File: src/rtl/tdc_hit_encoder.sv
// tdc_hit_encoder: turns filtered hit strobes plus delay-line taps into
// {bubble, coarse, fine} timestamps and buffers them in a show-ahead FIFO.
`timescale 1ns/1ps

module tdc_hit_encoder #(
    parameter int NTAPS    = 64,
    parameter int FINE_W   = 7,
    parameter int COARSE_W = 24,
    parameter int DEPTH    = 8
) (
    input  logic                       clk,
    input  logic                       rst_n,
    input  logic                       valid_in,
    input  logic [NTAPS-1:0]           thermo_in,
    output logic [COARSE_W+FINE_W:0]   ts_data,
    output logic                       ts_valid,
    input  logic                       ts_ready,
    output logic [$clog2(DEPTH):0]     fifo_level,
    output logic                       overflow,
    output logic [7:0]                 drop_count,
    output logic                       coarse_wrap
);

    localparam int W     = 1 + COARSE_W + FINE_W;
    localparam int PTR_W = $clog2(DEPTH);
    localparam int LVL_W = PTR_W + 1;

    // Front end: coarse counter, wrap pulse, rising-edge hit detector
    logic [COARSE_W-1:0] coarse_q, coarse_d;
    logic                wrap_q, wrap_d;
    logic                valid_prev_q, valid_prev_d;
    logic                hit;

    // Stage 1: captured taps and coarse time of the hit
    logic                s1_valid_q, s1_valid_d;
    logic [NTAPS-1:0]    s1_thermo_q, s1_thermo_d;
    logic [COARSE_W-1:0] s1_coarse_q, s1_coarse_d;

    // Stage 2: encoded word waiting for the FIFO write
    logic                s2_valid_q, s2_valid_d;
    logic [W-1:0]        s2_word_q, s2_word_d;
    logic [FINE_W-1:0]   fine;
    logic                bubble;

    // FIFO
    logic [W-1:0]        mem_q [DEPTH];
    logic [W-1:0]        mem_d [DEPTH];
    logic [PTR_W-1:0]    wr_ptr_q, wr_ptr_d;
    logic [PTR_W-1:0]    rd_ptr_q, rd_ptr_d;
    logic [LVL_W-1:0]    level_q, level_d;
    logic                overflow_q, overflow_d;
    logic [7:0]          drop_count_q, drop_count_d;
    logic                full, empty, pop, push, drop;

    // Next-state for the free-running counter, hit detector and stage 1
    always_comb begin
        coarse_d     = coarse_q + COARSE_W'(1);
        wrap_d       = &coarse_q;
        hit          = valid_in & ~valid_prev_q;
        valid_prev_d = valid_in;
        s1_valid_d   = hit;
        s1_thermo_d  = hit ? thermo_in : s1_thermo_q;
        s1_coarse_d  = hit ? coarse_q  : s1_coarse_q;
    end

    // Stage 2 encode: popcount fine code, bubble = a one above a zero
    always_comb begin
        fine   = '0;
        bubble = 1'b0;
        for (int unsigned i = 0; i < NTAPS; i++) begin
            fine = fine + FINE_W'(s1_thermo_q[i]);
        end
        for (int unsigned i = 1; i < NTAPS; i++) begin
            if (s1_thermo_q[i] && !s1_thermo_q[i-1]) begin
                bubble = 1'b1;
            end
        end
        s2_valid_d = s1_valid_q;
        s2_word_d  = s1_valid_q ? {bubble, s1_coarse_q, fine} : s2_word_q;
    end

    // FIFO control; a pop frees the slot a same-cycle write lands in, so a full FIFO never drops then
    always_comb begin
        full         = (level_q == LVL_W'(DEPTH));
        empty        = (level_q == '0);
        pop          = !empty && ts_ready;
        push         = s2_valid_q && (!full || pop);
        drop         = s2_valid_q && full && !pop;
        wr_ptr_d     = push ? wr_ptr_q + PTR_W'(1) : wr_ptr_q;
        rd_ptr_d     = pop  ? rd_ptr_q + PTR_W'(1) : rd_ptr_q;
        level_d      = level_q;
        if (push && !pop) begin
            level_d = level_q + LVL_W'(1);
        end else if (pop && !push) begin
            level_d = level_q - LVL_W'(1);
        end
        overflow_d   = overflow_q | drop;
        drop_count_d = (drop && drop_count_q != 8'hFF) ? drop_count_q + 8'd1 : drop_count_q;
        mem_d        = mem_q;
        if (push) begin
            mem_d[wr_ptr_q] = s2_word_q;
        end
    end

    // Control and pipeline registers, cleared asynchronously
    always_ff @(posedge clk or negedge rst_n) begin
        if (!rst_n) begin
            coarse_q     <= '0;
            wrap_q       <= 1'b0;
            valid_prev_q <= 1'b0;
            s1_valid_q   <= 1'b0;
            s1_thermo_q  <= '0;
            s1_coarse_q  <= '0;
            s2_valid_q   <= 1'b0;
            s2_word_q    <= '0;
            wr_ptr_q     <= '0;
            rd_ptr_q     <= '0;
            level_q      <= '0;
            overflow_q   <= 1'b0;
            drop_count_q <= '0;
        end else begin
            coarse_q     <= coarse_d;
            wrap_q       <= wrap_d;
            valid_prev_q <= valid_prev_d;
            s1_valid_q   <= s1_valid_d;
            s1_thermo_q  <= s1_thermo_d;
            s1_coarse_q  <= s1_coarse_d;
            s2_valid_q   <= s2_valid_d;
            s2_word_q    <= s2_word_d;
            wr_ptr_q     <= wr_ptr_d;
            rd_ptr_q     <= rd_ptr_d;
            level_q      <= level_d;
            overflow_q   <= overflow_d;
            drop_count_q <= drop_count_d;
        end
    end

    // FIFO storage; contents are only visible through the level-qualified head
    always_ff @(posedge clk) begin
        mem_q <= mem_d;
    end

    // Output mapping; head word is forced to zero while empty so reset reads as 0
    always_comb begin
        ts_valid    = !empty;
        ts_data     = empty ? '0 : mem_q[rd_ptr_q];
        fifo_level  = level_q;
        overflow    = overflow_q;
        drop_count  = drop_count_q;
        coarse_wrap = wrap_q;
    end

endmodule

File: config.mk
export PLATFORM = asap7
export DESIGN_NAME = tdc_hit_encoder
export DESIGN_NICKNAME = d
export VERILOG_FILES = /design/src/rtl/tdc_hit_encoder.sv
export SDC_FILE = /design/constraint.sdc
export NUM_CORES = 1
export LEC_CHECK = 0
export BUFFER_PORTS_ARGS = -buffer_cell BUFx4_ASAP7_75t_R
export CORE_AREA = 2 2 24.8 22.8
export CORNER = TC
export CTS_CLUSTER_SIZE = 16
export DETAILED_ROUTE_END_ITERATION = 8
export DIE_AREA = 0 0 26.8 24.8
export PLACE_DENSITY_LB_ADDON = 0.3
export SLEW_MARGIN = 10
export SYNTH_ARGS = -nofsm -noshare
export SYNTH_HDL_FRONTEND = slang
export SYNTH_SLANG_ARGS = --single-unit
File: constraint.sdc
# times in ps, capacitances in fF
create_clock -name clk -period 2810 [get_ports clk]
set_clock_uncertainty 20 [all_clocks]
set_input_delay 281 -clock clk [delete_from_list [all_inputs] [get_ports clk]]
set_output_delay 281 -clock clk [all_outputs]
set_load 1 [all_outputs]
File: asap7_excerpts/config.mk
# Excerpt of asap7/config.mk
# A value set with ?= is a default, which the design's own settings replace.
export DONT_USE_CELLS          = *x1p*_ASAP7* *xp*_ASAP7*
export DONT_USE_CELLS          += SDF* ICG*
export PLACE_DENSITY ?= 0.60
export MIN_ROUTING_LAYER       ?= M2
export MIN_CLK_ROUTING_LAYER   ?= M4
export MAX_ROUTING_LAYER       ?= M7
File: asap7_excerpts/tech.lef
# Excerpt of asap7/lef/asap7_tech_1x_201209.lef
LAYER M1
  TYPE ROUTING ;
  DIRECTION VERTICAL ;
  PITCH 0.036 ;
  WIDTH 0.018 ;
END M1
LAYER M2
  TYPE ROUTING ;
  DIRECTION HORIZONTAL ;
  WIDTH 0.018 ;
  PITCH 0.045 0.036 ;
END M2
LAYER M3
  TYPE ROUTING ;
  DIRECTION VERTICAL ;
  PITCH 0.036 ;
  WIDTH 0.018 ;
END M3
LAYER M4
  TYPE ROUTING ;
  DIRECTION HORIZONTAL ;
  PITCH 0.048 ;
  WIDTH 0.024 ;
END M4
LAYER M5
  TYPE ROUTING ;
  DIRECTION VERTICAL ;
  PITCH 0.048 ;
  WIDTH 0.024 ;
END M5
LAYER M6
  TYPE ROUTING ;
  DIRECTION HORIZONTAL ;
  PITCH 0.064 ;
  WIDTH 0.032 ;
END M6
LAYER M7
  TYPE ROUTING ;
  DIRECTION VERTICAL ;
  PITCH 0.064 ;
  WIDTH 0.032 ;
  TYPE ROUTING ;
  DIRECTION VERTICAL ;
END M7
# Excerpt of asap7/lef/asap7sc7p5t_28_R_1x_220121a.lef
SITE asap7sc7p5t
  CLASS CORE ;
  SIZE 0.054 BY 0.270 ;
END asap7sc7p5t
File: asap7_excerpts/setRC.tcl
# Excerpt of asap7/setRC.tcl
# Resistance in kohm and capacitance in fF, per um of wire. Final timing uses extracted values instead.
set_layer_rc -layer M2 -resistance 4.62311E-02 -capacitance 1.84542E-01
set_layer_rc -layer M3 -resistance 3.63251E-02 -capacitance 1.53955E-01
set_layer_rc -layer M4 -resistance 2.03083E-02 -capacitance 1.89434E-01
set_layer_rc -layer M5 -resistance 1.93005E-02 -capacitance 1.71593E-01
set_layer_rc -layer M6 -resistance 1.18619E-02 -capacitance 1.76146E-01
set_layer_rc -layer M7 -resistance 1.25311E-02 -capacitance 1.47030E-01
set_wire_rc -signal -resistance 3.23151E-02 -capacitance 1.73323E-01
set_wire_rc -clock -resistance 5.13971E-02 -capacitance 1.44549E-01
File: asap7_excerpts/cells.lib
/* An excerpt, not the whole library; the values are those that the flow read. It holds, for a
   selection of cell families, the type with the most total area after synthesis of the first run.
   Some cells of the worst setup path after layout of the first run are included. Delay tables are
   given for some arcs of that path, cut to the rows and columns near its slews and loads. Of an
   arc's conditions, only those that set its delay on the path are kept. Units and nominal
   conditions, the same in each file, are given once. Other cells, attributes and tables are
   omitted. */
/* asap7/lib/NLDM/asap7sc7p5t_AO_RVT_TT_nldm_211120.lib.gz */
library (asap7sc7p5t_AO_RVT_TT_nldm_211120) {
  delay_model : table_lookup;
  capacitive_load_unit (1,ff);
  leakage_power_unit : "1pW";
  time_unit : "1ps";
  voltage_unit : "1V";
  input_threshold_pct_fall : 50;
  input_threshold_pct_rise : 50;
  nom_temperature : 25;
  nom_voltage : 0.7;
  output_threshold_pct_fall : 50;
  output_threshold_pct_rise : 50;
  slew_lower_threshold_pct_fall : 10;
  slew_lower_threshold_pct_rise : 10;
  slew_upper_threshold_pct_fall : 90;
  slew_upper_threshold_pct_rise : 90;
  operating_conditions (PVT_0P7V_25C) {
    process : 1;
    temperature : 25;
    voltage : 0.7;
  }
  cell (AOI21x1_ASAP7_75t_R) {
    area : 0.11664;
    leakage_power () {
      value : 126.959;
    }
    pin (Y) {
      direction : output;
      function : "(!A1 * !B) + (!A2 * !B)";
    }
    pin (A1) {
      direction : input;
      capacitance : 1.11252;
    }
    pin (A2) {
      direction : input;
      capacitance : 0.963289;
    }
    pin (B) {
      direction : input;
      capacitance : 1.13437;
    }
  }
}
/* asap7/lib/NLDM/asap7sc7p5t_OA_RVT_TT_nldm_211120.lib.gz */
library (asap7sc7p5t_OA_RVT_TT_nldm_211120) {
  lu_table_template (delay_template_7x7_x1) {
    variable_1 : input_net_transition;
    variable_2 : total_output_net_capacitance;
  }
  cell (OA211x2_ASAP7_75t_R) {
    area : 0.11664;
    leakage_power () {
      value : 158.446;
    }
    pin (Y) {
      direction : output;
      function : "(A1 * B * C) + (A2 * B * C)";
    }
    pin (A1) {
      direction : input;
      capacitance : 0.488092;
    }
    pin (A2) {
      direction : input;
      capacitance : 0.516908;
    }
    pin (B) {
      direction : input;
      capacitance : 0.393812;
    }
    pin (C) {
      direction : input;
      capacitance : 0.404454;
    }
  }
  cell (OA221x2_ASAP7_75t_R) {
    area : 0.23328;
    pin (Y) {
      direction : output;
      function : "(A1 * B1 * C) + (A1 * B2 * C) + (A2 * B1 * C) + (A2 * B2 * C)";
      timing () {
        related_pin : "A2";
        timing_sense : positive_unate;
        timing_type : combinational;
        when : "(!A1 * B1 * B2 * C)";
        cell_fall (delay_template_7x7_x1) {
          index_1 ("20, 40");
          index_2 ("1.44, 2.88");
          values ( \
            "40.5661, 44.47", \
            "47.2234, 51.0662" \
          );
        }
      }
    }
    pin (A1) {
      direction : input;
      capacitance : 0.866054;
    }
    pin (A2) {
      direction : input;
      capacitance : 0.928107;
    }
    pin (B1) {
      direction : input;
      capacitance : 0.847594;
    }
    pin (B2) {
      direction : input;
      capacitance : 0.912555;
    }
    pin (C) {
      direction : input;
      capacitance : 0.898124;
    }
  }
}
/* asap7/lib/NLDM/asap7sc7p5t_SEQ_RVT_TT_nldm_220123.lib */
library (asap7sc7p5t_SEQ_RVT_TT_nldm_220123) {
  cell (DFFHQNx1_ASAP7_75t_R) {
    area : 0.2916;
    leakage_power () {
      value : 229.737;
    }
    pin (QN) {
      direction : output;
      function : "IQN";
    }
    pin (CLK) {
      direction : input;
      capacitance : 0.474736;
    }
    pin (D) {
      direction : input;
      capacitance : 0.558822;
    }
    ff (IQN,IQNN) {
      clocked_on : "CLK";
      next_state : "!D";
    }
  }
}
/* asap7/lib/NLDM/asap7sc7p5t_SIMPLE_RVT_TT_nldm_211120.lib.gz */
library (asap7sc7p5t_SIMPLE_RVT_TT_nldm_211120) {
  lu_table_template (delay_template_7x7_x1) {
    variable_1 : input_net_transition;
    variable_2 : total_output_net_capacitance;
  }
  cell (AND3x1_ASAP7_75t_R) {
    area : 0.08748;
    leakage_power () {
      value : 100.76;
    }
    pin (Y) {
      direction : output;
      function : "(A * B * C)";
      timing () {
        related_pin : "C";
        timing_sense : positive_unate;
        timing_type : combinational;
        cell_fall (delay_template_7x7_x1) {
          index_1 ("5, 10, 20, 40");
          index_2 ("1.44, 2.88");
          values ( \
            "17.9227, 22.8361", \
            "19.7513, 24.6789", \
            "23.1757, 28.1149", \
            "28.7748, 33.8401" \
          );
        }
      }
    }
    pin (A) {
      direction : input;
      capacitance : 0.589755;
    }
    pin (B) {
      direction : input;
      capacitance : 0.553015;
    }
    pin (C) {
      direction : input;
      capacitance : 0.55229;
    }
  }
  cell (FAx1_ASAP7_75t_R) {
    area : 0.20412;
    pin (CON) {
      direction : output;
      function : "(!A * !B) + (!A * !CI) + (!B * !CI)";
      timing () {
        related_pin : "CI";
        timing_sense : negative_unate;
        timing_type : combinational;
        when : "(A * !B)";
        cell_fall (delay_template_7x7_x1) {
          index_1 ("20, 40, 80");
          index_2 ("0.72, 1.44, 2.88, 5.76");
          values ( \
            "18.8853, 23.1991, 31.6901, 48.2413", \
            "24.4416, 29.6789, 38.1638, 54.9147", \
            "31.9266, 38.7484, 50.0536, 68.5818" \
          );
        }
      }
    }
    pin (SN) {
      direction : output;
      function : "(A * B * !CI) + (A * !B * CI) + (!A * B * CI) + (!A * !B * !CI)";
    }
    pin (A) {
      direction : input;
      capacitance : 1.82696;
    }
    pin (B) {
      direction : input;
      capacitance : 1.99671;
    }
    pin (CI) {
      direction : input;
      capacitance : 1.49446;
    }
  }
  cell (NAND2x1_ASAP7_75t_R) {
    area : 0.08748;
    leakage_power () {
      value : 91.2355;
    }
    pin (Y) {
      direction : output;
      function : "(!A) + (!B)";
    }
    pin (A) {
      direction : input;
      capacitance : 0.990183;
    }
    pin (B) {
      direction : input;
      capacitance : 0.990331;
    }
  }
  cell (OR2x2_ASAP7_75t_R) {
    area : 0.08748;
    pin (Y) {
      direction : output;
      function : "(A) + (B)";
      timing () {
        related_pin : "B";
        timing_sense : positive_unate;
        timing_type : combinational;
        cell_fall (delay_template_7x7_x1) {
          index_1 ("20, 40, 80, 160");
          index_2 ("1.44, 2.88, 5.76");
          values ( \
            "27.3217, 30.7461, 36.4453", \
            "33.2661, 36.7419, 42.4701", \
            "41.655, 45.286, 51.1951", \
            "53.1033, 57.0376, 63.2255" \
          );
        }
      }
    }
    pin (A) {
      direction : input;
      capacitance : 0.506717;
    }
    pin (B) {
      direction : input;
      capacitance : 0.520764;
    }
  }
}
### The excerpt's cells in the synthesized netlist of the first run

Cells by type:

| cell | number | area (um^2) |
|---|---|---|
| DFFHQNx1 | 256 | 74.650 |
| AOI21x1 | 211 | 24.611 |
| NAND2x1 | 241 | 21.083 |
| OA211x2 | 129 | 15.047 |
| AND3x1 | 165 | 14.434 |
| FAx1 | 55 | 11.227 |
| OR2x2 | 10 | 0.875 |
| OA221x2 | 1 | 0.233 |
| types not in the excerpt (21) | 1158 | 143.176 |
| total | 2226 | 305.334 |

### Slew, load and delay along the final worst setup path of the first run

Extracted parasitics: loads include the wires, and delays are computed at the effective capacitance, not at the whole load.

| launch | value |
|---|---|
| path kind | flip-flop to flip-flop |
| clock arrival at the launching flip-flop | 100.1 ps |

Arcs:

| cell | arc | edge in and out | wire delay to the input (ps) | input transition (ps) | fanout | output load (fF) | cell delay (ps) |
|---|---|---|---|---|---|---|---|
| DFFASRHQNx1 | CLK to QN | rise to fall | 0.0 | 14.4 | 3 | 2.49 | 67.9 |
| INVx1 | A to Y | fall to rise | 0.2 | 35.9 | 2 | 2.88 | 26.7 |
| FAx1 | B to SN | rise to fall | 0.2 | 33.1 | 1 | 2.11 | 71.3 |
| FAx1 | B to CON | fall to rise | 0.1 | 66.6 | 1 | 2.19 | 51.6 |
| FAx1 | CON to SN | rise to fall | 0.0 | 65.2 | 1 | 2.06 | 31.7 |
| FAx1 | CI to SN | fall to fall | 0.4 | 65.5 | 1 | 1.86 | 76.1 |
| FAx1 | CI to CON | fall to rise | 0.2 | 61.3 | 1 | 2.25 | 48.5 |
| FAx1 | CON to SN | rise to fall | 0.0 | 66.0 | 1 | 0.89 | 23.3 |
| INVx1 | A to Y | fall to rise | 0.1 | 38.3 | 1 | 1.78 | 21.9 |
| FAx1 | CI to CON | rise to fall | 0.2 | 25.8 | 1 | 2.26 | 29.9 |
| FAx1 | CON to SN | fall to rise | 0.0 | 47.0 | 1 | 0.76 | 23.2 |
| INVx1 | A to Y | rise to fall | 0.1 | 43.2 | 1 | 2.05 | 21.2 |
| FAx1 | B to CON | fall to rise | 0.1 | 24.4 | 1 | 2.10 | 37.7 |
| FAx1 | CON to SN | rise to fall | 0.0 | 57.5 | 1 | 0.75 | 20.9 |
| INVx1 | A to Y | fall to rise | 0.1 | 29.8 | 1 | 1.57 | 18.5 |
| FAx1 | CI to SN | rise to fall | 0.1 | 21.5 | 1 | 1.72 | 60.3 |
| FAx1 | CI to CON | fall to rise | 0.1 | 56.0 | 2 | 3.32 | 55.7 |
| FAx1 | CON to SN | rise to fall | 0.0 | 81.2 | 2 | 1.73 | 32.7 |
| OR2x2 | B to Y | fall to fall | 0.2 | 57.0 | 2 | 2.68 | 39.8 |
| MAJx2 | C to Y | fall to fall | 0.1 | 16.7 | 1 | 1.10 | 29.8 |
| MAJx2 | C to Y | fall to fall | 0.1 | 11.8 | 3 | 2.88 | 32.7 |
| AO22x1 | B2 to Y | fall to fall | 0.2 | 18.3 | 1 | 0.62 | 27.5 |
| AND3x1 | C to Y | fall to fall | 0.0 | 13.0 | 2 | 1.89 | 22.2 |
| OR4x1 | C to Y | fall to fall | 0.1 | 16.5 | 2 | 2.06 | 45.2 |
| OA221x2 | A2 to Y | fall to fall | 0.1 | 23.9 | 1 | 0.71 | 39.9 |

| end of the path | value |
|---|---|
| data arrival time | 1058.9 ps |
| required time | 2880.4 ps |
| path slack | 1821.5 ps |

==> run summary, run 1 <==
Die Span Y: 24.8 µm
Final setup vio count: 0
Worst path max stage delay: 88 ps
Clock tree buffer depth: 3
Status: complete, no violations
Fraction of layout cells with a size suffix above 1: 25.7%
CTS Buf Count: 30
Drt drc: 0
Hold_buf cts: 0
Startpoint types: flip-flop
Htree depth: 1
Crit-path cells: INVx1, FAx1, FAx1, FAx1, FAx1, INVx1, FAx1, INVx1, FAx1, INVx1, FAx1, FAx1, OR2x2, MAJx2, MAJx2, AO22x1, AND3x1, OR4x1, OA221x2
GRT M2 Usage: 24.9%
# IOs: 115
Fin Setup TNS: 0 ps
Count of different cell masters after synthesis: 29
Max-Cap Viols: 0
Most frequent cells in the layout: DFFHQNx1, INVx1, NAND2x1
Die area: 665 µm²
Rows: 76
Core ar.: 467 µm²
Vias: 19737
Post-CTS setup buffers: 0
R2R Path End: s2_word_q[5]
Area leader, netlist: DFFHQNx1
Commonest non-fill, non-tap cell in the layout: DFFHQNx1
Vias in the first global route: 18214
1st-iter DRT viols: 579
All-Layer GR Usage: 10.7%
N_diodes: 0
RSZ-0062 raised after global routing: false
R2R Path Start: s1_thermo_q[37]
Yosys top cell area share: 24.4%
Final non-filler cell total: 2549
First-pass DRT Iterations: 4
Reg clk slew, reported paths: 14 ps
Largest net degree at the start of global routing: 195
Nets@finish: 2507
WL final: 5.99 mm
Area contributors post-synth: DFFHQNx1, DFFASRHQNx1, AOI21x1
Dpl cells: 2502
First-pass GRT wire length: 9.49 mm
Synthesized area: 305 µm²
Fillers: 2257
Post-route ant nets: 0
Die X-Extent: 26.8 µm
Seq cells post-synth: 423
Multi-input gate area: 144 µm²
M3 Usage GRT: 22.7%
Sequential fraction of the synthesis area: 45.2%
GR Util M4: 2.60%
Hold Crit Class: flip-flop to flip-flop
Area Overhead vs Synth: 7.92%
Worst skew pair latency: 101 ps
# port buffers: 114
GRT overflow: 0
Dpl hpwl: 4.03 mm
Slew @ Worst Pin: 299 ps
Cell mode on critical path: FAx1
Maximum net fanout on the critical path: 3
Initial cell density of the core: 65.5%
Worst EP required: 2880 ps
Fin. Hold Viols: 0
Post-layout min period: 989 ps
Slew headroom: 6.56%
Clk sinks: 423
Hold wc startpoint: mem_q[142]
CP Capture Type: flip-flop
Hold Crit Depth: 1
Post-CTS resize count: 0
Avg WL per Cell: 2.35 µm
CP arrival: 1059 ps
Avg Cell Area, Syn: 0.137 µm²
Worst Slack Setup Final: 1821 ps
Cells after Synth: 2226
Crit path kind: flip-flop to flip-flop
Hold Path Sink: mem_q[142]
Top Usage Layer GRT: M2
R2R depth: 19
Via/cell ratio: 7.74
Pins Over Slew Limit: 0
Reg2Reg Setup Slack: 1821 ps
CTS tree: done
Sequential standard cell area: 138 µm²
Period utilization: 35.2%
FMAX: 1.01 GHz
Synth warn: 1
Final RePlAce weighted congestion: 0.628
Post-place setup slack: 1836 ps
CTS Root Cell: BUFx8
Layout Utilization: 70.6%
Worst path slowest cell: FAx1
worst max-delay path: cells and delay by family (launching register included):
family / cells / cell delay, ps
fa+ha+maj: 10 / 625
simple gates: 3 / 107
buf+inv: 4 / 88
flops: 1 / 68
compound gates: 2 / 67
per-layer routing:
| metal | up-vias | share of wire, % | wire [µm] |
|---|---|---|---|
| M2 | 11013 | 35 | 2110 |
| M5 | 0 | 2.3 | 135 |
| M7 | - | 0 | 0 |
| M4 | 133 | 12 | 707 |
| M6 | 0 | 0 | 0 |
| M3 | 1284 | 51 | 3040 |
| M1 | 7307 | - | - |
cell type report:
class	instances	share of cell area (%)
timing repair buffer	141	4.51
tie	167	2.22
multi-input combinational	1378	43.6
sequential	423	41.9
clock buffer	44	3.17
clock inverter	1	0.106
tap	152	1.35
inverter	243	3.23
logic make-up (layout without fill, tap and decap cells):
family / Yosys count / count (layout) / share of synthesized area, %
compound gates: 553 / 553 / 19.9
simple gates: 720 / 720 / 20.8
other cells: 1 / 167 / 0.0143
flops: 423 / 423 / 45.2
xor+xnor: 48 / 48 / 2.52
buf+inv: 424 / 429 / 7.80
fa+ha+maj: 57 / 57 / 3.76
worst max path at each step:
stage          cells past startpoint      endpoint  slack, ps            start
2_1_floorplan                     22  s2_word_q[5]       1887  s1_thermo_q[25]
3_3_place_gp                      21  s2_word_q[5]       1869  s1_thermo_q[25]
3_5_place_dp                      19  s2_word_q[5]       1836  s1_thermo_q[37]
4_1_cts                           19  s2_word_q[5]       1829  s1_thermo_q[37]
5_1_grt                           21  s2_word_q[5]       1795  s1_thermo_q[25]
6_report                          19  s2_word_q[5]       1821  s1_thermo_q[37]
flip-flops by register name, indices dropped and copies added, names as in the netlist, 3 cells and up:
register	cells
s2_word_q	32
wr_ptr_q	3
mem_q	256
rd_ptr_q	3
fifo_level	4
s1_coarse_q	24
drop_count	8
coarse_q	24
s1_thermo_q	64
synthesized netlist by cell type, drive strengths merged:
| library cell | instances |
|---|---|
| AOI21 | 211 |
| MAJ | 2 |
| FA | 55 |
| OR4 | 8 |
| AO22 | 5 |
| OR2 | 10 |
| AND2 | 142 |
| AO21 | 93 |
| XOR2 | 24 |
| AND3 | 165 |
| DFFHQN | 256 |
| OA221 | 1 |
| NOR3 | 1 |
| OA211 | 129 |
| OA21 | 98 |
| DFFASRHQN | 167 |
| OR5 | 4 |
| OR3 | 76 |
| AND5 | 2 |
| NAND3 | 2 |
| INV | 243 |
| NAND2 | 241 |
| XNOR2 | 24 |
| TIEHI | 1 |
| OAI21 | 11 |
| AO221 | 5 |
| BUF | 181 |
| AND4 | 9 |
| NOR2 | 60 |
per-stage QoR:
stage	instance area [µm²]	hold WS, ps
4_1_cts	329	33.2
5_1_grt	330	34.7
6_report	330	32.9
2_1_floorplan	313	31.5
3_3_place_gp	318	32.6
3_5_place_dp	318	33.1
Power of run 1 is not shown: default switching activity piles up to over one toggle a cycle in this logic, so the estimate is an artifact.
==> inputs of run 2 (changes only) <==
Settings changed: CORE_AREA 2 2 24.8 22.8 to 2 2 26.8 24.5, DIE_AREA 0 0 26.8 24.8 to 0 0 28.8 26.5.
Clock period 2810 ps to 860 ps, I/O delays scaled along.
==> run summary, run 2 (synthesized netlist as in run 1, its figures left out) <==
Avg WL per Cell: 2.33 µm
Vias: 20206
Status: complete, but fails checks
CTS Buf Count: 30
Clock tree buffer depth: 3
Clk sinks: 423
Worst Slack Setup Final: -61.2 ps
Hold Crit Class: input port to flip-flop
M2 Routed Length: 2.29 mm
Drt drc: 0
Post-route ant nets: 0
Final RePlAce weighted congestion: 0.624
Hold Crit Depth: 3
Worst hold margin: 5.73 ps
Die Span Y: 26.5 µm
R2R Path Start: s1_thermo_q[21]
Dpl hpwl: 4.14 mm
Most frequent cells in the layout: DFFHQNx1, NAND2x1, INVx1
Pins Over Slew Limit: 0
Hold Path Sink: s1_thermo_q[4]
Layout Utilization: 61.7%
Slew headroom: 0.397%
Most flop-heavy register: mem_q
First-pass GRT wire length: 9.72 mm
Slew @ Worst Pin: 319 ps
CTS Root Cell: BUFx8
Worst EP required: 933 ps
Crit path kind: flip-flop to flip-flop
Worst skew pair latency: 101 ps
First-pass DRT Iterations: 4
WL final: 6.21 mm
CTS tree: done
Fillers: 2699
Initial cell density of the core: 55.8%
Maximum net fanout on the critical path: 3
Nets@finish: 2607
N_diodes: 0
Max-Cap Viols: 0
All-Layer GR Usage: 9.61%
FMAX: 1.09 GHz
M4 wire length: 652 µm
Startpoint types: flip-flop
Commonest non-fill, non-tap cell in the layout: DFFHQNx1
Rows: 82
Reg2Reg Setup Slack: -61 ps
Die X-Extent: 28.8 µm
Failing checks: setup timing
Die area: 763 µm²
R2R Path End: s2_word_q[5]
M3 routed WL: 3.13 mm
Biggest regs: mem_q: 256 flops, s1_thermo_q: 64 flops, s2_word_q: 32 flops
RSZ-0062 raised after global routing: true
Area Overhead vs Synth: 10.7%
R2R depth: 21
Fin. Hold Viols: 0
# IOs: 115
CP arrival: 994 ps
Reg clk slew, reported paths: 15 ps
Period utilization: 107%
CP Capture Type: flip-flop
Core ar.: 548 µm²
Final setup vio count: 5
Fraction of layout cells with a size suffix above 1: 29.0%
Via/cell ratio: 7.59
1st-iter DRT viols: 460
Largest net degree at the start of global routing: 171
Hold wc startpoint: thermo_in[4]
Vias in the first global route: 18513
Htree depth: 1
Top layer in use: M5
Post-layout min period: 921 ps
# port buffers: 114
GRT overflow: 0
Max reg flops: 256
==> run 2: changes by cell type in the layout (fill, tap and decap cells not counted) <==
cell / before / now
BUFx24: 2 / 1
BUFx2: 13 / 57
INVx1: 242 / 236
INVx2: 1 / 7
BUFx6f: 1 / 3
BUFx3: 23 / 79
==> run 2: cell type report <==
| type | count | area, µm² | share of cell area [%] |
|---|---|---|---|
| clock buffer | 45 | 10.5 | 3.12 |
| clock inverter | 1 | 0.350 | 0.104 |
| inverter | 243 | 10.7 | 3.18 |
| multi-input combinational | 1378 | 144 | 42.5 |
| sequential | 423 | 138 | 40.8 |
| tap | 164 | 4.78 | 1.42 |
| tie | 167 | 7.30 | 2.16 |
| timing repair buffer | 241 | 22.8 | 6.74 |
==> run 2: per-stage QoR <==
step                      worst slack [ps]  instances  setup TNS (ps)  area, µm²
after floorplan                      -53.0       2392            -148        313
after global placement               -45.2       2564            -125        323
final                                -61.2       2662            -196        338
after detailed placement             -66.3       2564            -214        323
after global routing                  -104       2662            -445        338
after CTS                            -74.3       2657            -262        337
==> run 2: worst max path at each step <==
stage | start | endpoint | slack [ps]
2_1_floorplan | s1_thermo_q[25] | s2_word_q[5] | -53
3_3_place_gp | s1_thermo_q[33] | s2_word_q[5] | -45
3_5_place_dp | s1_thermo_q[19] | s2_word_q[5] | -66
4_1_cts | s1_thermo_q[41] | s2_word_q[5] | -74
5_1_grt | s1_thermo_q[21] | s2_word_q[5] | -104
6_report | s1_thermo_q[21] | s2_word_q[5] | -61
==> run 2: metal layers <==
| layer | GRT usage [%] | vias to the layer above |
|---|---|---|
| M1 | - | 7501 |
| M2 | 22.5 | 11370 |
| M3 | 20.4 | 1197 |
| M4 | 2.29 | 138 |
| M5 | 1.40 | 0 |
| M6 | 0 | 0 |
| M7 | 0.00733 | - |
==> run 2: timing repair <==
item | 4_1_cts | 5_1_grt
pin swaps | 20 | 16
setup buffers | 4 | 4
hold buffers | 43 | 0
setup endpoints to repair | 5 | 6
hold endpoints to repair | 88 | 0
resized for setup | 2 | 2
==> run 2: worst max-delay path, stage by stage, from the launching register on <==
cell and delay, ps:
DFFASRHQNx1 64, INVx2 17, FAx1 63, FAx1 66, INVx1 21, FAx1 51, INVx1 20, FAx1 57
INVx1 23, FAx1 55, INVx1 21, FAx1 59, INVx1 19, FAx1 59, FAx1 70, OR2x2 33
MAJx2 27, MAJx2 34, OR2x2 26, AND4x1 19, OR4x1 45, OA221x2 39
Power of run 2 is left out for the same reason.
==> inputs of run 3 (changes only) <==
Settings changed: CORE_AREA 2 2 26.8 24.5 to 2 2 28.7 26.3, DIE_AREA 0 0 28.8 26.5 to 0 0 30.7 28.3, SLEW_MARGIN 10 to 40, TNS_END_PERCENT from default to 1.
==> run summary, run 3 (synthesized netlist as in run 1, its figures left out) <==
Status: complete, but fails checks
Failing checks: setup timing
Max VDD drop: 0.0169 V
Nets@finish: 2612
Tot Pwr: 4.02 mW
Crit path kind: flip-flop to flip-flop
Startpoint types: flip-flop
Hold Crit Class: input port to flip-flop
# IOs: 115
Worst Slack Setup Final: -63.7 ps
GRT overflow: 0
Area Overhead vs Synth: 12.4%
Final RePlAce weighted congestion: 0.600
Cell mode on critical path: FAx1
Die X-Extent: 30.7 µm
Fillers: 3118
Sequential standard cell area: 138 µm²
Clock tree buffer depth: 3
Worst path slowest cell: FAx1
Final setup vio count: 5
Slew @ Worst Pin: 192 ps
Avg WL per Cell: 2.34 µm
Fin Setup TNS: -195 ps
Leakage: 265 nW
First-pass GRT wire length: 9.90 mm
All-Layer GR Usage: 8.67%
Pins Over Slew Limit: 0
Clk sinks: 423
Initial cell density of the core: 47.7%
Crit-path cells: FAx1, INVx1, FAx1, FAx1, FAx1, INVx1, FAx1, INVx1, FAx1, INVx1, FAx1, FAx1, OR2x2, MAJx2, MAJx2, OR2x2, AND4x1, OR4x1, OA221x2
Dpl cells: 2634
Dpl hpwl: 4.31 mm
Slew headroom: 40.1%
M2 Routed Length: 2.46 mm
Post-route ant nets: 0
CP Capture Type: flip-flop
Layout Utilization: 53.7%
Via/cell ratio: 7.32
RSZ-0062 raised after global routing: true
Vias in the first global route: 18543
WL final: 6.37 mm
N_diodes: 0
Biggest regs: mem_q: 256 flops, s1_thermo_q: 64 flops, s2_word_q: 32 flops
FMAX: 1.08 GHz
Period utilization: 107%
Final non-filler cell total: 2725
1st-iter DRT viols: 463
Drt drc: 0
CTS Buf Count: 30
Max reg flops: 256
Most flop-heavy register: mem_q
First-pass DRT Iterations: 4
Htree depth: 1
Worst path max stage delay: 77 ps
Worst EP required: 931 ps
M4 wire length: 588 µm
Post-layout min period: 924 ps
Reg clk slew, reported paths: 17 ps
CTS tree: done
M3 routed WL: 3.14 mm
Fin. Hold Viols: 0
Fraction of layout cells with a size suffix above 1: 29.0%
Core ar.: 640 µm²
Die area: 869 µm²
Most frequent cells in the layout: DFFHQNx1, NAND2x1, INVx1
Largest net degree at the start of global routing: 104
# port buffers: 114
Worst hold margin: 6.58 ps
Commonest non-fill, non-tap cell in the layout: DFFHQNx1
Multi-input gate area: 144 µm²
Max-Cap Viols: 0
Power Dens Cells: 11700 nW/µm²
CTS Root Cell: BUFx8
Maximum net fanout on the critical path: 3
Worst skew pair latency: 102 ps
CP arrival: 995 ps
Rows: 89
Die Span Y: 28.3 µm
Vias: 19947
run 3: per-stage QoR:
step           area [µm²]  setup slack (ps)
3_3_place_gp          324             -51.5
3_5_place_dp          327             -67.6
6_report              343             -63.7
2_1_floorplan         313             -63.3
4_1_cts               341             -70.2
5_1_grt               343              -106
run 3: path summary, 6_finish.rpt:
path                            startpoint               to  slack (ps)  cells after the start
setup / recovery           s1_thermo_q[31]     s2_word_q[5]         -64                     19
hold / removal               thermo_in[18]  s1_thermo_q[18]           7                      3
setup reg to reg           s1_thermo_q[31]     s2_word_q[5]         -64                     19
hold reg to reg                 mem_q[132]       mem_q[132]          33                      1
max in group asynchronous            rst_n    s2_word_q[26]         676                      5
min in group asynchronous            rst_n  s1_thermo_q[22]          18                      4
run 3: worst max-delay path: cells and delay by family, from the launching register on:
kind | cells | cell delay (ps)
adders and majority gates | 10 | 579
and+or+nand+nor | 4 | 123
AOI/OAI and AO/OA | 1 | 39
buffers and inverters | 4 | 80
DFF | 1 | 70
run 3: layer usage:
metal	global-route usage, %	vias up	share of wire [%]
M1	-	7512	-
M2	20.9	11250	39
M3	17.7	1044	49
M4	1.89	137	9.2
M5	1.60	2	2.7
M6	0	2	0
M7	0.0707	-	0.079
run 3: what timing repair did:
| item | 4_1_cts | 5_1_grt |
|---|---|---|
| hold buffers | 36 | 0 |
| endpoints found under the hold margin | 48 | 0 |
| endpoints found under the setup margin | 5 | 6 |
| setup buffers | 2 | 0 |
| pin swaps | 15 | 2 |
| resized for setup | 2 | 0 |
run 3: power by group:
group          leakage, nW  internal (mW)  total (mW)  switching (mW)
combinational          162           1.34        2.51            1.16
clock                 16.1          0.250       0.456           0.206
sequential            86.5          0.897        1.06           0.158
run 3: layout make-up:
| type | count | share of cell area, % |
|---|---|---|
| sequential | 423 | 40.2 |
| clock inverter | 1 | 0.102 |
| multi-input combinational | 1378 | 41.8 |
| inverter | 243 | 3.12 |
| tie | 167 | 2.13 |
| timing repair buffer | 246 | 7.72 |
| clock buffer | 44 | 3.05 |
| tap | 223 | 1.89 |
No activity file was read; power rests on OpenSTA's default activity.
